The PDK used here is ASAP7 with modified .lib files: the timing, capacitance and power values were changed, while the .lef, .gds and wire RC files are unchanged. All results below are for the modified .lib, and differ from what the original PDK gives.

<file path="src/rtl/button_event_decoder.sv">
// Turns a debounced button (level + click pulse) into short/long/repeat events.
// Optional double-click detection is compiled in with `define BTN_DOUBLE_CLICK_EN.
module button_event_decoder #(
    parameter int unsigned CNT_WIDTH     = 16,
    parameter int unsigned LONG_CYCLES   = 1000,
    parameter int unsigned REPEAT_CYCLES = 200,
    parameter int unsigned DBL_WINDOW    = 300
) (
    input  logic clk,
    input  logic rst,
    input  logic ce,
    input  logic btn_level,
    input  logic btn_click,
    output logic short_press,
    output logic long_press,
    output logic repeat_tick,
    output logic double_press,
    output logic held
);

`ifdef BTN_DOUBLE_CLICK_EN
    typedef enum logic [2:0] {IDLE, PRESSED, LONG, WAIT2, SWALLOW} state_t;
`else
    typedef enum logic [2:0] {IDLE, PRESSED, LONG} state_t;
    logic unused_dbl_window;
    assign unused_dbl_window = |CNT_WIDTH'(DBL_WINDOW);
`endif

    state_t               state;
    logic [CNT_WIDTH-1:0] cnt;
    logic [CNT_WIDTH-1:0] cnt_inc;

    assign cnt_inc = cnt + CNT_WIDTH'(1);

    always_ff @(posedge clk) begin
        if (rst) begin
            state        <= IDLE;
            cnt          <= '0;
            short_press  <= 1'b0;
            long_press   <= 1'b0;
            repeat_tick  <= 1'b0;
            double_press <= 1'b0;
            held         <= 1'b0;
        end else begin
            // pulses live for exactly one clk, independent of ce
            short_press  <= 1'b0;
            long_press   <= 1'b0;
            repeat_tick  <= 1'b0;
            double_press <= 1'b0;
            if (ce) begin
                case (state)
                    IDLE: begin
                        if (btn_click) begin
                            state <= PRESSED;
                            cnt   <= '0;
                        end
                    end
                    PRESSED: begin
                        if (!btn_level) begin
                            cnt <= '0;
`ifdef BTN_DOUBLE_CLICK_EN
                            state <= WAIT2;
`else
                            state       <= IDLE;
                            short_press <= 1'b1;
`endif
                        end else if (cnt_inc == CNT_WIDTH'(LONG_CYCLES)) begin
                            state      <= LONG;
                            cnt        <= '0;
                            long_press <= 1'b1;
                            held       <= 1'b1;
                        end else begin
                            cnt <= cnt_inc;
                        end
                    end
                    LONG: begin
                        if (!btn_level) begin
                            state <= IDLE;
                            cnt   <= '0;
                            held  <= 1'b0;
                        end else if (cnt_inc == CNT_WIDTH'(REPEAT_CYCLES)) begin
                            cnt         <= '0;
                            repeat_tick <= 1'b1;
                        end else begin
                            cnt <= cnt_inc;
                        end
                    end
`ifdef BTN_DOUBLE_CLICK_EN
                    WAIT2: begin
                        // a click landing on the expiry cycle still counts as a double
                        if (btn_click) begin
                            state        <= SWALLOW;
                            cnt          <= '0;
                            double_press <= 1'b1;
                        end else if (cnt_inc == CNT_WIDTH'(DBL_WINDOW)) begin
                            state       <= IDLE;
                            cnt         <= '0;
                            short_press <= 1'b1;
                        end else begin
                            cnt <= cnt_inc;
                        end
                    end
                    SWALLOW: begin
                        if (!btn_level) state <= IDLE;
                    end
`endif
                    default: begin
                        state <= IDLE;
                        cnt   <= '0;
                        held  <= 1'b0;
                    end
                endcase
            end
        end
    end

endmodule

</file>
<file path="config.mk">
export PLATFORM = asap7
export DESIGN_NAME = button_event_decoder
export DESIGN_NICKNAME = d
export VERILOG_FILES = /design/src/rtl/button_event_decoder.sv
export SDC_FILE = /design/constraint.sdc
export NUM_CORES = 1
export LEC_CHECK = 0
export BC_NLDM_LIB_FILES = /design/modified/asap7sc7p5t_AO_RVT_FF_nldm_211120.lib /design/modified/asap7sc7p5t_INVBUF_RVT_FF_nldm_220122.lib /design/modified/asap7sc7p5t_OA_RVT_FF_nldm_211120.lib /design/modified/asap7sc7p5t_SIMPLE_RVT_FF_nldm_211120.lib /design/modified/asap7sc7p5t_SEQ_RVT_FF_nldm_220123.lib
export BUFFER_PORTS_ARGS = -buffer_cell BUFx3_ASAP7_75t_R
export CAP_MARGIN = 20
export CORE_MARGIN = 1
export CORE_UTILIZATION = 55
export CORNER = BC
export CTS_CLUSTER_DIAMETER = 20
export CTS_CLUSTER_SIZE = 10
export DETAILED_ROUTE_END_ITERATION = 16
export GPL_ROUTABILITY_DRIVEN = 0
export PLACE_DENSITY = 0.74
export SLEW_MARGIN = 20
export SYNTH_ARGS = -nofsm -noshare
export SYNTH_HDL_FRONTEND = slang
export SYNTH_SLANG_ARGS = --single-unit
</file>
<file path="constraint.sdc">
# times in ps, capacitances in fF
create_clock -name clk -period 200 [get_ports clk]
set_input_delay 40 -clock clk [delete_from_list [all_inputs] [get_ports clk]]
set_output_delay 40 -clock clk [all_outputs]
set_load 2 [all_outputs]
</file>
<file path="asap7_excerpts/config.mk">
# Excerpt of asap7/config.mk
# The design's config.mk overrides what is set with ?=.
export DONT_USE_CELLS          = *x1p*_ASAP7* *xp*_ASAP7*
export DONT_USE_CELLS          += SDF* ICG*
export IO_PLACER_H             ?= M4
export IO_PLACER_V             ?= M5
export MIN_ROUTING_LAYER       ?= M2
export MIN_CLK_ROUTING_LAYER   ?= M4
export MAX_ROUTING_LAYER       ?= M7
</file>
<file path="asap7_excerpts/tech.lef">
# Excerpt of asap7/lef/asap7_tech_1x_201209.lef
LAYER M2
  TYPE ROUTING ;
  DIRECTION HORIZONTAL ;
  WIDTH 0.018 ;
  PITCH 0.045 0.036 ;
END M2
LAYER M3
  TYPE ROUTING ;
  DIRECTION VERTICAL ;
  PITCH 0.036 ;
  WIDTH 0.018 ;
END M3
LAYER M4
  TYPE ROUTING ;
  DIRECTION HORIZONTAL ;
  PITCH 0.048 ;
  WIDTH 0.024 ;
END M4
LAYER M5
  TYPE ROUTING ;
  DIRECTION VERTICAL ;
  PITCH 0.048 ;
  WIDTH 0.024 ;
END M5
LAYER M6
  TYPE ROUTING ;
  DIRECTION HORIZONTAL ;
  PITCH 0.064 ;
  WIDTH 0.032 ;
END M6
LAYER M7
  TYPE ROUTING ;
  DIRECTION VERTICAL ;
  PITCH 0.064 ;
  WIDTH 0.032 ;
  TYPE ROUTING ;
  DIRECTION VERTICAL ;
END M7
# Excerpt of asap7/lef/asap7sc7p5t_28_R_1x_220121a.lef
SITE asap7sc7p5t
  CLASS CORE ;
  SIZE 0.054 BY 0.270 ;
END asap7sc7p5t
</file>
<file path="asap7_excerpts/setRC.tcl">
# Excerpt of asap7/setRC.tcl
# Resistance in kohm and capacitance in fF, per um of wire. Final timing uses extracted values instead.
set_layer_rc -layer M2 -resistance 4.62311E-02 -capacitance 1.84542E-01
set_layer_rc -layer M3 -resistance 3.63251E-02 -capacitance 1.53955E-01
set_layer_rc -layer M4 -resistance 2.03083E-02 -capacitance 1.89434E-01
set_layer_rc -layer M5 -resistance 1.93005E-02 -capacitance 1.71593E-01
set_layer_rc -layer M6 -resistance 1.18619E-02 -capacitance 1.76146E-01
set_layer_rc -layer M7 -resistance 1.25311E-02 -capacitance 1.47030E-01
set_wire_rc -signal -resistance 3.23151E-02 -capacitance 1.73323E-01
set_wire_rc -clock -resistance 5.13971E-02 -capacitance 1.44549E-01
</file>
<file path="asap7_excerpts/modified/cells.lib">
/* modified .lib (not the original values) */
/* Excerpt of the modified library that the flow read. It holds, for a selection of cell families,
   the type with the most total area after synthesis of the first run. It also covers part of the
   worst setup path after layout of the first run. Delay tables are given for some arcs of that
   path, cut to the rows and columns near its slews and loads. The other tables are samples, cut to
   their first index points. Units and nominal conditions, the same in each file, are given once.
   Everything else is left out. */
/* /design/modified/asap7sc7p5t_AO_RVT_FF_nldm_211120.lib (modified) */
library (asap7sc7p5t_AO_RVT_FF_nldm_211120) {
  delay_model : table_lookup;
  capacitive_load_unit (1,ff);
  leakage_power_unit : "1pW";
  time_unit : "1ps";
  voltage_unit : "1V";
  nom_voltage : 0.77;
  lu_table_template (delay_template_7x7_x1) {
    variable_1 : input_net_transition;
    variable_2 : total_output_net_capacitance;
  }
  power_lut_template (power_template_7x7_x1) {
    variable_1 : input_transition_time;
    variable_2 : total_output_net_capacitance;
  }
  cell (AO21x1_ASAP7_75t_R) {
    area : 0.08748;
    leakage_power () {
      value : 80.3748;
    }
    pin (Y) {
      direction : output;
      function : "(A1 * A2) + (B)";
      internal_power () {
        related_pin : "B";
        when : "(!A1 * !A2)";
        rise_power (power_template_7x7_x1) {
          index_1 ("5, 10");
          index_2 ("0.72, 1.44, 2.88");
          values ( \
            "0.186844, 0.195635, 0.203257", \
            "0.177873, 0.185106, 0.192996" \
          );
        }
      }
    }
    pin (A1) {
      direction : input;
      capacitance : 0.626208;
      rise_capacitance : 0.626208;
      fall_capacitance : 0.617713;
    }
    pin (A2) {
      direction : input;
      capacitance : 0.640515;
      rise_capacitance : 0.640515;
      fall_capacitance : 0.640341;
    }
    pin (B) {
      direction : input;
      capacitance : 0.640808;
      rise_capacitance : 0.633086;
      fall_capacitance : 0.640808;
    }
  }
  cell (AOI211x1_ASAP7_75t_R) {
    area : 0.17496;
    pin (Y) {
      direction : output;
      function : "(!A1 * !B * !C) + (!A2 * !B * !C)";
      timing () {
        related_pin : "A2";
        timing_sense : negative_unate;
        timing_type : combinational;
        cell_rise (delay_template_7x7_x1) {
          index_1 ("5, 10");
          index_2 ("1.44, 2.88");
          values ( \
            "7.11666, 10.3159", \
            "7.68158, 10.905" \
          );
        }
      }
    }
    pin (A1) {
      direction : input;
      capacitance : 0.924928;
      rise_capacitance : 0.916171;
      fall_capacitance : 0.924928;
    }
    pin (A2) {
      direction : input;
      capacitance : 1.00697;
      rise_capacitance : 0.990999;
      fall_capacitance : 1.00697;
    }
    pin (B) {
      direction : input;
      capacitance : 0.984824;
      rise_capacitance : 0.96835;
      fall_capacitance : 0.984824;
    }
    pin (C) {
      direction : input;
      capacitance : 1.07028;
      rise_capacitance : 1.07028;
      fall_capacitance : 1.06861;
    }
  }
}
/* /design/modified/asap7sc7p5t_INVBUF_RVT_FF_nldm_220122.lib (modified) */
library (asap7sc7p5t_INVBUF_RVT_FF_nldm_211120) {
  lu_table_template (delay_template_7x7_x1) {
    variable_1 : input_net_transition;
    variable_2 : total_output_net_capacitance;
  }
  power_lut_template (power_template_7x7_x1) {
    variable_1 : input_transition_time;
    variable_2 : total_output_net_capacitance;
  }
  cell (BUFx2_ASAP7_75t_R) {
    area : 0.0729;
    leakage_power () {
      value : 50.4476;
    }
    pin (Y) {
      direction : output;
      function : "A";
    }
    pin (A) {
      direction : input;
      capacitance : 0.796318;
      rise_capacitance : 0.796318;
      fall_capacitance : 0.795854;
    }
  }
  cell (BUFx6f_ASAP7_75t_R) {
    area : 0.1458;
    pin (Y) {
      direction : output;
      function : "A";
      timing () {
        related_pin : "A";
        timing_sense : positive_unate;
        timing_type : combinational;
        cell_rise (delay_template_7x7_x1) {
          index_1 ("10, 20");
          index_2 ("11.52, 23.04");
          values ( \
            "12.4973, 16.3802", \
            "14.3458, 18.2523" \
          );
        }
      }
    }
    pin (A) {
      direction : input;
      capacitance : 1.83976;
      rise_capacitance : 1.83976;
      fall_capacitance : 1.83488;
    }
  }
  cell (INVx1_ASAP7_75t_R) {
    area : 0.04374;
    leakage_power () {
      value : 23.1575;
    }
    pin (Y) {
      direction : output;
      function : "!A";
      timing () {
        related_pin : "A";
        timing_sense : negative_unate;
        timing_type : combinational;
        cell_rise (delay_template_7x7_x1) {
          index_1 ("5, 10, 20");
          index_2 ("0.72, 1.44");
          values ( \
            "4.42733, 6.11076", \
            "5.68724, 7.54427", \
            "7.47025, 9.93696" \
          );
        }
      }
      internal_power () {
        related_pin : "A";
        rise_power (power_template_7x7_x1) {
          index_1 ("5, 10, 20");
          index_2 ("0.72, 1.44, 2.88");
          values ( \
            "0.198265, 0.204194, 0.20906", \
            "0.190895, 0.194464, 0.198076", \
            "0.193469, 0.194864, 0.196027" \
          );
        }
      }
    }
    pin (A) {
      direction : input;
      capacitance : 0.731576;
      rise_capacitance : 0.731535;
      fall_capacitance : 0.731576;
    }
  }
}
/* /design/modified/asap7sc7p5t_OA_RVT_FF_nldm_211120.lib (modified) */
library (asap7sc7p5t_OA_RVT_FF_nldm_211120) {
  lu_table_template (delay_template_7x7_x1) {
    variable_1 : input_net_transition;
    variable_2 : total_output_net_capacitance;
  }
  cell (OA21x2_ASAP7_75t_R) {
    area : 0.10206;
    leakage_power () {
      value : 117.209;
    }
    pin (Y) {
      direction : output;
      function : "(A1 * B) + (A2 * B)";
      timing () {
        related_pin : "A2";
        timing_sense : positive_unate;
        timing_type : combinational;
        cell_fall (delay_template_7x7_x1) {
          index_1 ("5, 10, 20, 40");
          index_2 ("1.44, 2.88, 5.76, 11.52");
          values ( \
            "10.8101, 12.4005, 15.0396, 19.6738", \
            "11.7043, 13.262, 15.8988, 20.5351", \
            "13.6242, 15.1895, 17.8202, 22.4403", \
            "16.6261, 18.2566, 20.951, 25.6445" \
          );
        }
      }
    }
    pin (A1) {
      direction : input;
      capacitance : 0.810048;
      rise_capacitance : 0.799257;
      fall_capacitance : 0.810048;
    }
    pin (A2) {
      direction : input;
      capacitance : 0.849522;
      rise_capacitance : 0.849522;
      fall_capacitance : 0.849432;
    }
    pin (B) {
      direction : input;
      capacitance : 0.833581;
      rise_capacitance : 0.833581;
      fall_capacitance : 0.82432;
    }
  }
}
/* /design/modified/asap7sc7p5t_SIMPLE_RVT_FF_nldm_211120.lib (modified) */
library (asap7sc7p5t_SIMPLE_RVT_FF_nldm_250407) {
  lu_table_template (delay_template_7x7) {
    variable_1 : input_net_transition;
    variable_2 : total_output_net_capacitance;
  }
  cell (AND3x1_ASAP7_75t_R) {
    area : 0.08748;
    cell_leakage_power : 47.7169;
    leakage_power () {
      value : 47.7169;
    }
    pin (Y) {
      direction : output;
      function : "(A * B * C)";
    }
    pin (A) {
      direction : input;
      capacitance : 0.908118;
      rise_capacitance : 0.906867;
      fall_capacitance : 0.908118;
    }
    pin (B) {
      direction : input;
      capacitance : 0.851301;
      rise_capacitance : 0.851301;
      fall_capacitance : 0.835774;
    }
    pin (C) {
      direction : input;
      capacitance : 0.89713;
      rise_capacitance : 0.89713;
      fall_capacitance : 0.880534;
    }
  }
  cell (AND5x1_ASAP7_75t_R) {
    area : 0.11664;
    pin (Y) {
      direction : output;
      function : "(A * B * C * D * E)";
      timing () {
        related_pin : "E";
        timing_sense : positive_unate;
        timing_type : combinational;
        cell_rise (delay_template_7x7) {
          index_1 ("10, 20, 40");
          index_2 ("5.76, 11.52");
          values ( \
            "27.6552, 37.6795", \
            "28.2929, 38.3167", \
            "29.2377, 39.2957" \
          );
        }
      }
    }
    pin (A) {
      direction : input;
      capacitance : 0.786436;
      rise_capacitance : 0.78384;
      fall_capacitance : 0.786436;
    }
    pin (B) {
      direction : input;
      capacitance : 0.724244;
      rise_capacitance : 0.724244;
      fall_capacitance : 0.710162;
    }
    pin (C) {
      direction : input;
      capacitance : 0.72228;
      rise_capacitance : 0.72228;
      fall_capacitance : 0.706943;
    }
    pin (D) {
      direction : input;
      capacitance : 0.721833;
      rise_capacitance : 0.721833;
      fall_capacitance : 0.705654;
    }
    pin (E) {
      direction : input;
      capacitance : 0.778963;
      rise_capacitance : 0.778963;
      fall_capacitance : 0.761577;
    }
  }
  cell (NAND2x1_ASAP7_75t_R) {
    area : 0.08748;
    cell_leakage_power : 37.9719;
    leakage_power () {
      value : 37.9719;
    }
    pin (Y) {
      direction : output;
      function : "(!A) + (!B)";
      timing () {
        related_pin : "A";
        timing_sense : negative_unate;
        timing_type : combinational;
        cell_rise (delay_template_7x7) {
          index_1 ("5, 10, 20");
          index_2 ("0.72, 1.44");
          values ( \
            "5.42846, 6.83004", \
            "6.57579, 7.98574", \
            "8.60601, 10.2836" \
          );
        }
      }
    }
    pin (A) {
      direction : input;
      capacitance : 1.01424;
      rise_capacitance : 1.01424;
      fall_capacitance : 0.982591;
    }
    pin (B) {
      direction : input;
      capacitance : 1.01572;
      rise_capacitance : 1.0142;
      fall_capacitance : 1.01572;
    }
  }
  cell (NOR2x1_ASAP7_75t_R) {
    area : 0.08748;
    cell_leakage_power : 30.7348;
    leakage_power () {
      value : 30.7348;
    }
    pin (Y) {
      direction : output;
      function : "(!A * !B)";
      timing () {
        related_pin : "A";
        timing_sense : negative_unate;
        timing_type : combinational;
        cell_rise (delay_template_7x7) {
          index_1 ("5, 10");
          index_2 ("0.72, 1.44, 2.88");
          values ( \
            "6.17799, 7.89804, 11.2622", \
            "7.28769, 9.06264, 12.4437" \
          );
        }
      }
    }
    pin (A) {
      direction : input;
      capacitance : 1.19838;
      rise_capacitance : 1.15803;
      fall_capacitance : 1.19838;
    }
    pin (B) {
      direction : input;
      capacitance : 1.21461;
      rise_capacitance : 1.21461;
      fall_capacitance : 1.21245;
    }
  }
  cell (OR3x1_ASAP7_75t_R) {
    area : 0.08748;
    cell_leakage_power : 77.1751;
    leakage_power () {
      value : 77.1751;
    }
    pin (Y) {
      direction : output;
      function : "(A) + (B) + (C)";
    }
    pin (A) {
      direction : input;
      capacitance : 0.895562;
      rise_capacitance : 0.895562;
      fall_capacitance : 0.89388;
    }
    pin (B) {
      direction : input;
      capacitance : 0.840066;
      rise_capacitance : 0.824;
      fall_capacitance : 0.840066;
    }
    pin (C) {
      direction : input;
      capacitance : 0.885387;
      rise_capacitance : 0.867433;
      fall_capacitance : 0.885387;
    }
  }
  cell (OR4x1_ASAP7_75t_R) {
    area : 0.10206;
    pin (Y) {
      direction : output;
      function : "(A) + (B) + (C) + (D)";
      timing () {
        related_pin : "B";
        timing_sense : positive_unate;
        timing_type : combinational;
        cell_fall (delay_template_7x7) {
          index_1 ("20, 40, 80");
          index_2 ("1.44, 2.88, 5.76");
          values ( \
            "22.5678, 26.1423, 32.1675", \
            "25.5786, 29.2071, 35.3139", \
            "30.2447, 33.9639, 40.1947" \
          );
        }
      }
    }
    pin (A) {
      direction : input;
      capacitance : 0.899994;
      rise_capacitance : 0.899994;
      fall_capacitance : 0.897871;
    }
    pin (B) {
      direction : input;
      capacitance : 0.840694;
      rise_capacitance : 0.824937;
      fall_capacitance : 0.840694;
    }
    pin (C) {
      direction : input;
      capacitance : 0.838898;
      rise_capacitance : 0.821542;
      fall_capacitance : 0.838898;
    }
    pin (D) {
      direction : input;
      capacitance : 0.863707;
      rise_capacitance : 0.844838;
      fall_capacitance : 0.863707;
    }
  }
  cell (TIELOx1_ASAP7_75t_R) {
    area : 0.04374;
    cell_leakage_power : 1.17726;
    leakage_power () {
      value : 1.17726;
    }
    pin (L) {
      direction : output;
      function : "0";
    }
  }
  cell (XNOR2x2_ASAP7_75t_R) {
    area : 0.16038;
    cell_leakage_power : 83.3571;
    leakage_power () {
      value : 83.3571;
    }
    pin (Y) {
      direction : output;
      function : "(A * B) + (!A * !B)";
      timing () {
        related_pin : "A";
        timing_sense : non_unate;
        timing_type : combinational;
        cell_rise (delay_template_7x7) {
          index_1 ("5, 10");
          index_2 ("1.44, 2.88, 5.76");
          values ( \
            "17.625, 19.5523, 23.0125", \
            "18.6071, 20.539, 23.9957" \
          );
        }
      }
    }
    pin (A) {
      direction : input;
      capacitance : 1.21211;
      rise_capacitance : 1.20493;
      fall_capacitance : 1.21211;
    }
    pin (B) {
      direction : input;
      capacitance : 1.13606;
      rise_capacitance : 1.13606;
      fall_capacitance : 1.0284;
    }
  }
}
/* /design/modified/asap7sc7p5t_SEQ_RVT_FF_nldm_220123.lib (modified) */
library (asap7sc7p5t_SEQ_RVT_FF_nldm_220123) {
  lu_table_template (delay_template_7x7) {
    variable_1 : input_net_transition;
    variable_2 : total_output_net_capacitance;
  }
  power_lut_template (passive_power_template_7x1) {
    variable_1 : input_transition_time;
  }
  cell (DFFHQNx1_ASAP7_75t_R) {
    area : 0.2916;
    leakage_power () {
      value : 174.81;
    }
    pin (QN) {
      direction : output;
      function : "IQN";
      timing () {
        related_pin : "CLK";
        timing_sense : non_unate;
        timing_type : rising_edge;
        cell_fall (delay_template_7x7) {
          index_1 ("20, 40, 80");
          index_2 ("2.88, 5.76, 11.52");
          values ( \
            "27.0249, 32.2534, 40.9814", \
            "29.3376, 34.566, 43.2879", \
            "32.3883, 37.6214, 46.3337" \
          );
        }
      }
    }
    pin (CLK) {
      direction : input;
      capacitance : 0.642072;
      rise_capacitance : 0.636462;
      fall_capacitance : 0.642072;
      internal_power () {
        when : "(!D * !QN)";
        fall_power (passive_power_template_7x1) {
          index_1 ("5, 10, 20");
          values ( \
            "0.671543, 0.666122, 0.661298" \
          );
        }
      }
    }
    pin (D) {
      direction : input;
      capacitance : 0.76426;
      rise_capacitance : 0.76426;
      fall_capacitance : 0.761685;
    }
    ff (IQN,IQNN) {
      clocked_on : "CLK";
      next_state : "!D";
    }
  }
}
</file>
(results with the modified .lib)
# ---- Word-level counts from Yosys, hierarchy flattened
# Cells that the tools add are included.
dict set report totals {
  ff_bits 23
  latch_bits 0
  ramBits 0
  mem_bits_ro 0
  inputBits 5
  word_cells 46
  n_memories 0
}
dict set report classes {
  add_sub_neg 1
  multipliers 0
  div_mod_pow 0
  order_cmp 0
  eq_ne 9
  shift 0
  n_mux 18
  bitwise 5
  n_reduce_logical 7
}
# operator n
set ops {}
lappend ops {{$mux W16} 5}
lappend ops {{$pmux W16 S3} 1}
lappend ops {{$add A16 B1 Y16 const B} 1}
lappend ops {{$eq A16 B10 Y1 const B} 1}
lappend ops {{$eq A16 B8 Y1 const B} 1}
lappend ops {{$mux W3} 4}
lappend ops {{$pmux W3 S3} 1}
lappend ops {{$ne A2 B2 Y1 const B} 4}
lappend ops {{$reduce_or A4 Y1} 2}
lappend ops {{$mux W1} 6}
lappend ops {{$not A1 Y1} 5}
lappend ops {{$reduce_and A5 Y1} 1}
lappend ops {{$reduce_and A4 Y1} 1}
lappend ops {{$eq A3 B1 Y1 const B} 1}
lappend ops {{$eq A3 B2 Y1 const B} 1}
lappend ops {{$logic_not A3 Y1} 1}
lappend ops {{$ne A3 B3 Y1 const B} 1}
lappend ops {{$pmux W1 S3} 1}
lappend ops {{$reduce_or A3 Y1} 1}
lappend ops {{$reduce_and A2 Y1} 1}

# ---- Longest topological paths before layout
# Gate-level depths: netlist of the first run.
dict set report logic_depth {
  word_depth 5
  ltp_mapped 9
  ltp_nobuf 7
}

# ---- Least setup slack after synthesis of the first run
# No wires, ideal clock.
dict set report synth_timing {
  path_type {flip-flop to flip-flop}
  start {reg cnt[3]}
  end {reg cnt[8]}
  setup_ps 8.7
  t_arrival_ps 160.8
  required_ps 191.3
  setup_slack_ps 30.5
  stages_incl_launch_ff 9
  cell_sequence {DFFHQNx1 OR4x1 OR4x1 OA21x2 OA21x2 AOI211x1 BUFx6f AND5x1 AO21x2}
}
dict set report synth_via {
  elab_chain_len 5
}
# item line
set synth_lines {}
lappend synth_lines {{start, declared} 30} ;# logic [CNT_WIDTH-1:0] cnt;
lappend synth_lines {{start signal, assigned} 73} ;# cnt <= cnt_inc;
lappend synth_lines {{start signal, assigned} 85} ;# cnt <= cnt_inc;
lappend synth_lines {{$add A16 B1 Y16 *} 33} ;# assign cnt_inc = cnt + CNT_WIDTH'(1);
lappend synth_lines {{$eq A16 B8 Y1 / $eq A16 B10 Y1 (equally long branches)} {81, 67}}
lappend synth_lines {{$mux W16, on equally long branches} {81, 67}}
lappend synth_lines {{$mux W16, on equally long branches} {77, 59}}
lappend synth_lines {{$pmux W16 S3 *} 51} ;# case (state)
# Mark *: on every way between the ends. The rest lies on a longest branch, timed or not.
# A chain may end at the register's enable or synchronous reset.

# ---- Final worst setup path of the first run
dict set report layout_timing {
  start {reg cnt[0]}
  end {reg cnt[8]}
}
# The elaborated chain is that of the path after synthesis.

# ---- Cells and area after synthesis of the first run, for the excerpt's cell types
# cell n area_um2
set synth_cells_by_type {}
lappend synth_cells_by_type {DFFHQNx1 22 6.415}
lappend synth_cells_by_type {AO21x1 21 1.837}
lappend synth_cells_by_type {INVx1 27 1.181}
lappend synth_cells_by_type {AND3x1 12 1.050}
lappend synth_cells_by_type {OA21x2 9 0.919}
lappend synth_cells_by_type {OR3x1 10 0.875}
lappend synth_cells_by_type {OR4x1 6 0.612}
lappend synth_cells_by_type {XNOR2x2 3 0.481}
lappend synth_cells_by_type {NOR2x1 5 0.437}
lappend synth_cells_by_type {BUFx2 5 0.364}
lappend synth_cells_by_type {BUFx6f 2 0.292}
lappend synth_cells_by_type {NAND2x1 3 0.262}
lappend synth_cells_by_type {AND5x1 2 0.233}
lappend synth_cells_by_type {AOI211x1 1 0.175}
lappend synth_cells_by_type {TIELOx1 1 0.044}
lappend synth_cells_by_type {{other types (13)} 35 3.849}
lappend synth_cells_by_type {total 164 19.027}

# ---- Slew, load and delay along the final worst setup path of the first run
# With extracted wires. A load is pins plus wire; the timer also models wire resistance, so a delay can differ from the table's value at that load.
dict set report layout_path_start {
  path_type {flip-flop to flip-flop}
  launch_clk_at_ps 27.1
}
# cell arc edge_in_out input_wire_delay_ps in_slew_ps load_fF arc_delay_ps
set layout_path_arcs {}
lappend layout_path_arcs {DFFHQNx1 CLK->QN rise->fall 0.0 23.8 5.36 31.6}
lappend layout_path_arcs {OR3x1 A->Y fall->fall 0.6 22.7 9.13 33.1}
lappend layout_path_arcs {OR4x1 B->Y fall->fall 2.0 40.6 4.12 31.7}
lappend layout_path_arcs {OA21x2 A2->Y fall->fall 0.3 21.7 1.77 14.2}
lappend layout_path_arcs {OA21x2 A2->Y fall->fall 0.1 6.0 4.16 13.6}
lappend layout_path_arcs {AOI211x1 A2->Y fall->rise 0.2 10.0 1.95 8.8}
lappend layout_path_arcs {BUFx6f A->Y rise->rise 0.2 13.9 17.34 12.0}
lappend layout_path_arcs {AND5x1 E->Y rise->rise 6.2 25.2 0.74 19.8}
lappend layout_path_arcs {AO21x2 B->Y rise->rise 0.1 7.9 0.83 6.8}
dict set report layout_path_end {
  t_arrival_ps 208.4
  required_ps 224.4
  setup_slack_ps 16.1
}

(results with the modified .lib)
==> results of run 1 <==
[worst max-delay path, stage by stage (launching register included)]
cell and delay (ps):
DFFHQNx1 32, OR3x1 33, OR4x1 32, OA21x2 14, OA21x2 14, AOI211x1 9
BUFx6f 12, AND5x1 20, AO21x2 7
[sequential cells by signal, indices dropped and copies added, names as in the netlist]
name	count
cnt	16
held	1
long_press	1
repeat_tick	1
short_press	1
state	2
[where the power goes]
group	internal (mW)	leakage, nW	total, mW	switching, mW
clock network	0.0590	0.164	0.121	0.0621
registers	0.153	4.21	0.155	0.00224
logic	0.0167	7.65	0.0359	0.0191
total	0.229	12.0	0.312	0.0835
[worst max path at each step]
stage	startpoint	end	slack [ps]	depth (start not counted)
detailed placement	cnt[0]	cnt[8]	18	8
floorplan	cnt[3]	cnt[8]	31	8
CTS	cnt[0]	cnt[8]	20	8
finish	cnt[0]	cnt[8]	16	8
global placement	cnt[0]	cnt[8]	21	8
global route	cnt[0]	cnt[8]	15	8
[final cells by class]
class	instances	area, sq um	area share [%]
timing repair buffer	9	0.846	4.08
tie	1	0.0437	0.211
sequential	22	6.42	30.9
clock buffer	4	0.394	1.90
inverter	27	1.18	5.69
multi-input combinational	106	10.6	51.3
tap	42	1.22	5.90
[layer usage]
layer | vias to the layer above | part of all wire (%)
M1 | 576 | -
M2 | 757 | 39
M3 | 65 | 50
M4 | 12 | 6.9
M5 | 0 | 3.1
M6 | 0 | 0
M7 | - | 0
[synthesized netlist by cell type, drive strengths merged]
library cell  count
AND2              4
AND3             12
AND4              9
AND5              2
AO21             23
AO32              1
AOI21             3
AOI211            1
BUF               8
DFFHQN           22
INV              27
NAND2             3
NAND3             1
NOR2              5
NOR3              1
OA21              9
OA211             2
OAI21             2
OAI22             3
OR2               5
OR3              10
OR4               6
TIELO             1
XNOR2             3
XOR2              1
[kinds of logic after synthesis]
logic type	count (synthesis)	synth area share [%]
other	1	0.230
AOI/OAI and AO/OA	44	23.7
xor gates and xnor gates	4	3.37
buffers and inverters	35	10.1
DFF	22	33.7
and+or+nand+nor	58	28.9
==> qor.json, run 1 <==
{
  "outcome": {"value": "finished clean"},
  "antenna-diode-count": {"value": 0},
  "dieHeight": {"value": 7.88, "unit": "um"},
  "ff2ff_setup_slack": {"value": 16, "unit": "ps"},
  "synth_top_area_share": {"value": 33.7, "unit": "%"},
  "first_pass_grt_wire_length": {"value": 539, "unit": "um"},
  "drt.antenna.violating_nets": {"value": 0},
  "final_cells": {"value": 211},
  "core_area": {"value": 33.1, "unit": "sq um"},
  "area_growth_syn_to_layout": {"value": 9.04, "unit": "%"},
  "design.die.area": {"value": 62.1, "unit": "sq um"},
  "clk-insertion-delay-late": {"value": 28, "unit": "ps"},
  "post-route-util": {"value": 62.7, "unit": "%"},
  "detail_route.drc_violations": {"value": 0},
  "power.static_leakage": {"value": 12.0, "unit": "nW"},
  "timing.rr.start": {"value": "cnt[0]"},
  "placed_cell_area": {"value": 20.4, "unit": "sq um"},
  "setup_repair_after_global_routing_missed_its_margin": {"value": "no"},
  "post_synth_net_total": {"value": 169},
  "core.rowCount": {"value": 21},
  "routed-via-count": {"value": 1410},
  "detail_route.iter0.violations": {"value": 24},
  "placed_cells_incl_taps": {"value": 207},
  "setup.worst_path.class": {"value": "flip-flop to flip-flop"},
  "drv_slew": {"value": 0},
  "maximum_number_of_pins_on_one_net_before_global_route_repair": {"value": 21},
  "die_width": {"value": 7.88, "unit": "um"},
  "htree_levels": {"value": 1},
  "finalCriticalPeriod": {"value": 184, "unit": "ps"},
  "critPathRequiredTime": {"value": 224, "unit": "ps"},
  "seq_total_area_yosys": {"value": 33.7, "unit": "%"},
  "final_critical_path_setup_slack": {"value": 16.1, "unit": "ps"},
  "synth_area_leaders": {"value": "DFFHQNx1 (34%), AO21x1 (9.7%), INVx1 (6.2%)"},
  "slew_of_the_pin_with_the_lowest_slew_margin": {"value": 51.2, "unit": "ps"},
  "finalCritPeriodShare": {"value": 92.0, "unit": "%"},
  "global_route.overflow_total": {"value": 0},
  "maxCapViolations": {"value": 0},
  "cts_tree": {"value": "built"},
  "fin_tns_setup": {"value": 0, "unit": "ps"},
  "yosysWarningCount": {"value": 1},
  "most-common-layout-cells": {"value": "INVx1 (27), DFFHQNx1 (22), AO21x1 (21)"},
  "rr_endpoint": {"value": "cnt[8]"},
  "whs_endpoint": {"value": "cnt[14]"},
  "design_area": {"value": 20.7, "unit": "sq um"},
  "postCtsResizedCells": {"value": 0},
  "drt_first_pass_iters": {"value": 2},
  "post_synth_inst_count": {"value": 164},
  "synth-seq-cells": {"value": 22},
  "routed_m2_length": {"value": 126, "unit": "um"},
  "finalNetCount": {"value": 175},
  "final-setup-viol-count": {"value": 0},
  "origin_of_the_worst_min_delay_path": {"value": "rst"},
  "whs": {"value": 18.5, "unit": "ps"},
  "total_power": {"value": 312, "unit": "uW"},
  "m3RoutedLength": {"value": 161, "unit": "um"},
  "mostFrequentLayoutCell": {"value": "INVx1"},
  "routed_wirelength": {"value": 320, "unit": "um"},
  "vdd_ir_drop_max": {"value": 9680, "unit": "uV"},
  "via_count_of_the_first_global_routing_pass": {"value": 1309},
  "m3_track_usage_gr": {"value": 13.6, "unit": "%"},
  "fill_cells": {"value": 176},
  "synth.distinct_cells": {"value": 28},
  "clock_skew": {"value": 2.68, "unit": "ps"},
  "hpwlAfterDp": {"value": 235, "unit": "um"},
  "drive_gt1_share": {"value": 23.1, "unit": "%"},
  "slew_headroom": {"value": 84.0, "unit": "%"},
  "boundaryPins": {"value": 10},
  "post_cts.repair.setup_buffers": {"value": 0},
  "cts_made_buffers": {"value": 3},
  "synth_area": {"value": 19.0, "unit": "sq um"},
  "setup.worst_path.start_class": {"value": "flip-flop"},
  "dp_worst_setup_slack": {"value": 18.3, "unit": "ps"},
  "initial_core_util": {"value": 57.5, "unit": "%"},
  "via_per_inst": {"value": 6.68},
  "detailroute.wirelength.m4": {"value": 22, "unit": "um"},
  "timing.critical_path.to_type": {"value": "flip-flop"},
  "power_per_cell_area": {"value": 15000, "unit": "nW/um^2"},
  "r2r_cells": {"value": 8},
  "crit_fanout": {"value": 20},
  "yosysTopAreaCell": {"value": "DFFHQNx1"},
  "clkTransAtPathRegs": {"value": 24, "unit": "ps"},
  "clock_path_buffers": {"value": 2},
  "grt_use_m4": {"value": 1.39, "unit": "%"},
  "hold_violations": {"value": 0},
  "grt_util_m2": {"value": 15.7, "unit": "%"},
  "worstHoldPathCells": {"value": 2},
  "grt_use_total": {"value": 6.84, "unit": "%"},
  "hold_buffer_count_at_cts": {"value": 0},
  "clock_tree.root_cell": {"value": "BUFx2"},
  "globalRoute.busiestLayer": {"value": "M2"},
  "wire_per_inst": {"value": 1.52, "unit": "um"},
  "cts_num_sinks": {"value": 22},
  "worst_ep_arrival_time": {"value": 208, "unit": "ps"},
  "max_clock_freq": {"value": 5440, "unit": "MHz"},
  "io_buffer_count": {"value": 8},
  "syn-mean-instance-area": {"value": 0.116, "unit": "sq um"},
  "min_path_type": {"value": "input port to flip-flop"}
}
(Power assumes the default switching activity.)
==> run 2: changes to the inputs <==
- CORE_UTILIZATION: 55 -> 54
- PLACE_DENSITY: 0.74 -> 0.76
- clock period: 200 -> 160 ps (I/O delays scaled with it)
(results with the modified .lib)
==> run 2 against run 1 <==
Effect of this change:
- fmax up 17%
- power rose by 26%
- register-to-register slack got worse by 13 ps
- critical path type unchanged
- critical endpoint unchanged
- largest cell class unchanged
==> qor.json, run 2 (same netlist as run 1, synthesis figures left out) <==
{
  "worst-path-buf-inv": {"value": 1},
  "hpwlAfterDp": {"value": 274, "unit": "um"},
  "finalNetCount": {"value": 194},
  "min_path_type": {"value": "input port to flip-flop"},
  "dp_worst_setup_slack": {"value": 4.04, "unit": "ps"},
  "setup.worst_path.class": {"value": "flip-flop to flip-flop"},
  "clkTransAtPathRegs": {"value": 24, "unit": "ps"},
  "via_per_inst": {"value": 6.47},
  "io_buffer_count": {"value": 8},
  "drt_first_pass_iters": {"value": 2},
  "htree_levels": {"value": 1},
  "largest-register": {"value": "cnt"},
  "core.rowCount": {"value": 21},
  "antenna-diode-count": {"value": 0},
  "power.share.combinational": {"value": 12.1, "unit": "%"},
  "crit_path_max_incr_delay": {"value": 33, "unit": "ps"},
  "maxCapViolations": {"value": 0},
  "slew_of_the_pin_with_the_lowest_slew_margin": {"value": 50.6, "unit": "ps"},
  "initial_core_util": {"value": 57.0, "unit": "%"},
  "max_clock_freq": {"value": 6390, "unit": "MHz"},
  "switchingPower": {"value": 105, "unit": "uW"},
  "routed_wirelength": {"value": 356, "unit": "um"},
  "vdd_ir_drop_max": {"value": 11300, "unit": "uV"},
  "hold_buffer_count_at_cts": {"value": 0},
  "critical_path.top_delay_family": {"value": "simple AND/OR/NAND/NOR gates"},
  "final_cells": {"value": 230},
  "dieHeight": {"value": 7.94, "unit": "um"},
  "detail_route.drc_violations": {"value": 0},
  "biggestRegsByFlops": {"value": "cnt x16, state x2"},
  "first_pass_grt_wire_length": {"value": 606, "unit": "um"},
  "core_area": {"value": 33.4, "unit": "sq um"},
  "total_power": {"value": 393, "unit": "uW"},
  "clock_tree.root_cell": {"value": "BUFx2"},
  "clk-insertion-delay-late": {"value": 28, "unit": "ps"},
  "maximum_number_of_pins_on_one_net_before_global_route_repair": {"value": 21},
  "boundaryPins": {"value": 10},
  "die_width": {"value": 7.94, "unit": "um"},
  "clock_path_buffers": {"value": 2},
  "top_layer": {"value": "M5"},
  "fill_cells": {"value": 185},
  "cts_num_sinks": {"value": 22},
  "final_critical_path_setup_slack": {"value": 3.41, "unit": "ps"},
  "final-setup-viol-count": {"value": 0},
  "area_growth_syn_to_layout": {"value": 20.0, "unit": "%"},
  "detail_route.iter0.violations": {"value": 21},
  "placed_cells_incl_taps": {"value": 225},
  "finalCritPeriodShare": {"value": 97.9, "unit": "%"},
  "multi_input_area": {"value": 11.0, "unit": "sq um"},
  "power.switching_fraction": {"value": 26.7, "unit": "%"},
  "drt.antenna.violating_nets": {"value": 0},
  "setup_repair_after_global_routing_missed_its_margin": {"value": "no"},
  "largest_register_ff_count": {"value": 16},
  "slew_headroom": {"value": 84.2, "unit": "%"},
  "p_int": {"value": 288, "unit": "uW"},
  "design.die.area": {"value": 63.0, "unit": "sq um"},
  "global_route.overflow_total": {"value": 0},
  "power_per_cell_area": {"value": 17200, "unit": "nW/um^2"},
  "routed-via-count": {"value": 1488},
  "post-route-util": {"value": 68.4, "unit": "%"},
  "power.static_leakage": {"value": 14.0, "unit": "nW"},
  "drv_slew": {"value": 0},
  "power.clock.fraction": {"value": 38.6, "unit": "%"},
  "crit_fanout": {"value": 20},
  "cts_tree": {"value": "built"},
  "routed_m2_length": {"value": 134, "unit": "um"},
  "clock_skew": {"value": 2.95, "unit": "ps"},
  "finalCriticalPeriod": {"value": 157, "unit": "ps"},
  "worst_ep_arrival_time": {"value": 182, "unit": "ps"},
  "hold_violations": {"value": 0},
  "grt_use_total": {"value": 7.56, "unit": "%"},
  "path_cells": {"value": "OR4x1, OR4x1, OA21x2, OA21x2, AOI211x1, BUFx6f, AND5x2, AO21x2"},
  "via_count_of_the_first_global_routing_pass": {"value": 1489},
  "sequentialPowerShare": {"value": 49.3, "unit": "%"},
  "sequential_cell_area": {"value": 6.47, "unit": "sq um"},
  "timing.critical_path.to_type": {"value": "flip-flop"},
  "detailroute.wirelength.m4": {"value": 21, "unit": "um"},
  "critPathSlowestCell": {"value": "DFFHQNx2"},
  "wire_per_inst": {"value": 1.55, "unit": "um"},
  "m3RoutedLength": {"value": 190, "unit": "um"},
  "critPathRequiredTime": {"value": 185, "unit": "ps"},
  "whs": {"value": 10.3, "unit": "ps"},
  "drive_gt1_share": {"value": 34.6, "unit": "%"},
  "cts_made_buffers": {"value": 3},
  "setup.worst_path.start_class": {"value": "flip-flop"},
  "most-common-layout-cells": {"value": "INVx1 (27), BUFx3 (27), AO21x1 (21)"},
  "outcome": {"value": "finished clean"}
}
==> run 2: area by class of cell <==
cell class | count | area share [%]
Multi-Input combinational cell | 106 | 48.2
Timing Repair Buffer | 28 | 11.0
Tap cell | 42 | 5.36
Clock buffer | 4 | 1.72
Inverter | 27 | 5.17
Tie cell | 1 | 0.192
Sequential cell | 22 | 28.4
==> run 2: worst paths after layout <==
kind / from / endpoint / slack (ps) / cells after the start
worst max-delay path: cnt[4] / cnt[8] / 3 / 8
worst min-delay path: rst / cnt[14] / 10 / 2
worst max register to register: cnt[4] / cnt[8] / 3 / 8
worst min register to register: held / held / 30 / 2
==> run 2: metal layers <==
layer  GRT usage, %  up-vias
M4             1.45       11
M5             2.43        0
M3             16.8       66
M2             15.8      797
M7                0        -
M1                -      614
M6                0        0
==> run 2: stage by stage <==
step                TNS, ps  cell area, sq um
CTS                       0              22.7
global route              0              22.8
floorplan             -34.7              19.4
finish                    0              22.8
detailed placement        0              22.3
global placement          0              22.3
==> run 2: what timing repair did <==
| item | 4_1_cts | 5_1_grt |
|---|---|---|
| resized for setup | 0 | 2 |
| setup buffers | 0 | 1 |
| setup endpoints to repair | 0 | 3 |
==> run 2: power groups by stage <==
stage	Clock, mW	Sequential (mW)	Combinational (mW)
3_3_place_gp	0	0.202	0.0457
3_5_place_dp	0	0.202	0.0463
5_1_grt	0.157	0.194	0.0492
4_1_cts	0.152	0.194	0.0463
6_report	0.152	0.194	0.0474
2_1_floorplan	0	0.201	0.0381
==> run 3: changes to the inputs <==
==> constraint.sdc (replaced) <==
# times in ps, capacitances in fF
create_clock -name clk -period 160 [get_ports clk]
set_input_delay 48 -clock clk [delete_from_list [all_inputs] [get_ports clk]]
set_output_delay 48 -clock clk [all_outputs]
set_load 2 [all_outputs]
(results with the modified .lib)
==> run 3 against run 2 <==
Effect of this change:
- setup slack improved by 1.8 ps
- routed wire length grew 0.28%
- sequential share of layout area is 0.38 points lower
- via count up 2.5%
- power about the same
- non-clock buffer count up 4
- sequential power is essentially flat
- clock power about the same
- sequential cell count stayed put
- largest power group unchanged
==> qor.json, run 3 (same netlist as run 1, synthesis figures left out) <==
{
  "outcome": {"value": "finished clean"},
  "final_cells": {"value": 234},
  "cts_tree": {"value": "built"},
  "cts_num_sinks": {"value": 22},
  "mostFrequentLayoutCell": {"value": "BUFx3"},
  "grt_use_total": {"value": 7.75, "unit": "%"},
  "detail_route.drc_violations": {"value": 0},
  "global_route.overflow_total": {"value": 0},
  "placed_cells_incl_taps": {"value": 227},
  "core.rowCount": {"value": 21},
  "setup.worst_path.class": {"value": "flip-flop to flip-flop"},
  "hpwlAfterDp": {"value": 275, "unit": "um"},
  "grt_use_m4": {"value": 2.27, "unit": "%"},
  "htree_levels": {"value": 1},
  "post-route-util": {"value": 69.5, "unit": "%"},
  "routed_wirelength": {"value": 357, "unit": "um"},
  "largest-register": {"value": "cnt"},
  "slew_of_the_pin_with_the_lowest_slew_margin": {"value": 51.9, "unit": "ps"},
  "grt_util_m2": {"value": 16.9, "unit": "%"},
  "origin_of_the_worst_min_delay_path": {"value": "rst"},
  "io_buffer_count": {"value": 8},
  "largest_register_ff_count": {"value": 16},
  "power_per_cell_area": {"value": 16900, "unit": "nW/um^2"},
  "power.static_leakage": {"value": 14.3, "unit": "nW"},
  "drv_slew": {"value": 0},
  "whs": {"value": 24.4, "unit": "ps"},
  "drt_first_pass_iters": {"value": 2},
  "crit_fanout": {"value": 20},
  "first_pass_grt_wire_length": {"value": 619, "unit": "um"},
  "die_width": {"value": 7.94, "unit": "um"},
  "clock_skew": {"value": 4.17, "unit": "ps"},
  "cts_made_buffers": {"value": 3},
  "maxCapViolations": {"value": 0},
  "biggestRegsByFlops": {"value": "cnt x16, state x2"},
  "hold_buffer_count_at_cts": {"value": 0},
  "drive_gt1_share": {"value": 36.5, "unit": "%"},
  "slew_headroom": {"value": 83.8, "unit": "%"},
  "max_clock_freq": {"value": 6460, "unit": "MHz"},
  "finalNetCount": {"value": 198},
  "wire_per_inst": {"value": 1.53, "unit": "um"},
  "dieHeight": {"value": 7.94, "unit": "um"},
  "area_growth_syn_to_layout": {"value": 21.9, "unit": "%"},
  "final-setup-viol-count": {"value": 0},
  "most-common-layout-cells": {"value": "BUFx3 (31), INVx1 (27), AO21x1 (21)"},
  "core_area": {"value": 33.4, "unit": "sq um"},
  "m3_track_usage_gr": {"value": 16.3, "unit": "%"},
  "globalRoute.busiestLayer": {"value": "M2"},
  "timing.rr.start": {"value": "cnt[5]"},
  "hold_violations": {"value": 0},
  "clock_path_buffers": {"value": 2},
  "worst_ep_arrival_time": {"value": 178, "unit": "ps"},
  "detail_route.iter0.violations": {"value": 24},
  "total_power": {"value": 393, "unit": "uW"},
  "timing.critical_path.to_type": {"value": "flip-flop"},
  "initial_core_util": {"value": 57.0, "unit": "%"},
  "finalCriticalPeriod": {"value": 155, "unit": "ps"},
  "antenna-diode-count": {"value": 0},
  "boundaryPins": {"value": 10},
  "design.die.area": {"value": 63.0, "unit": "sq um"},
  "setup.worst_path.start_class": {"value": "flip-flop"},
  "routed-via-count": {"value": 1525},
  "maximum_number_of_pins_on_one_net_before_global_route_repair": {"value": 21},
  "via_per_inst": {"value": 6.52},
  "drt.antenna.violating_nets": {"value": 0},
  "min_path_type": {"value": "input port to flip-flop"},
  "setup_repair_after_global_routing_missed_its_margin": {"value": "no"},
  "fin_tns_setup": {"value": 0, "unit": "ps"},
  "vdd_ir_drop_max": {"value": 13400, "unit": "uV"},
  "critPathRequiredTime": {"value": 183, "unit": "ps"},
  "clk-insertion-delay-late": {"value": 29, "unit": "ps"},
  "finalCritPeriodShare": {"value": 96.8, "unit": "%"},
  "via_count_of_the_first_global_routing_pass": {"value": 1437},
  "critPathLaunch": {"value": "cnt[5]"},
  "clkTransAtPathRegs": {"value": 25, "unit": "ps"},
  "clock_tree.root_cell": {"value": "BUFx2"}
}
==> run 3: worst max-delay path, cell delays in order (launching register included) <==
cell      delay (ps)
DFFHQNx2          31
OR4x1             26
OR3x2             23
AND4x1            10
OA21x2            13
AOI211x1           9
BUFx6f            14
AND5x2            16
AO21x2             7
==> run 3: what timing repair did <==
| item | in CTS | in global routing |
|---|---|---|
| setup endpoints to repair | 0 | 2 |
| gates resized for setup | 0 | 3 |
| setup buffers | 0 | 3 |
==> run 3: cell type report <==
| type | instances | area (sq um) |
|---|---|---|
| Fill cell | 184 | 10.2 |
| Inverter | 27 | 1.18 |
| Tap cell | 42 | 1.22 |
| Multi-Input combinational cell | 106 | 11.0 |
| Sequential cell | 22 | 6.49 |
| Timing Repair Buffer | 32 | 2.86 |
| Tie cell | 1 | 0.0437 |
| Clock buffer | 4 | 0.394 |
==> run 3: path summary, 6_finish.rpt <==
| path | endpoint | slack [ps] | cells after the start |
|---|---|---|---|
| setup / recovery | cnt[8] | 5 | 8 |
| hold / removal | state[1] | 24 | 2 |
| setup reg to reg | cnt[8] | 5 | 8 |
| hold reg to reg | held | 30 | 2 |
==> run 3: layer usage <==
| metal | vias up | wire length [um] |
|---|---|---|
| M7 | - | 0 |
| M6 | 0 | 0 |
| M5 | 0 | 9 |
| M4 | 11 | 27 |
| M3 | 85 | 186 |
| M2 | 807 | 134 |
| M1 | 622 | - |
==> run 3: where the power goes <==
group	switching, mW	internal (mW)
combinational	0.0248	0.0244
sequential	0.00281	0.191
clock	0.0760	0.0737
total	0.104	0.289
==> run 3: per-stage QoR <==
stage	worst slack [ps]	instance area [sq um]
finish	5.20	23.2
CTS	3.31	22.9
floorplan	-4.50	19.4
global route	0.675	23.2
detailed placement	3.76	22.5
global placement	5.40	22.5
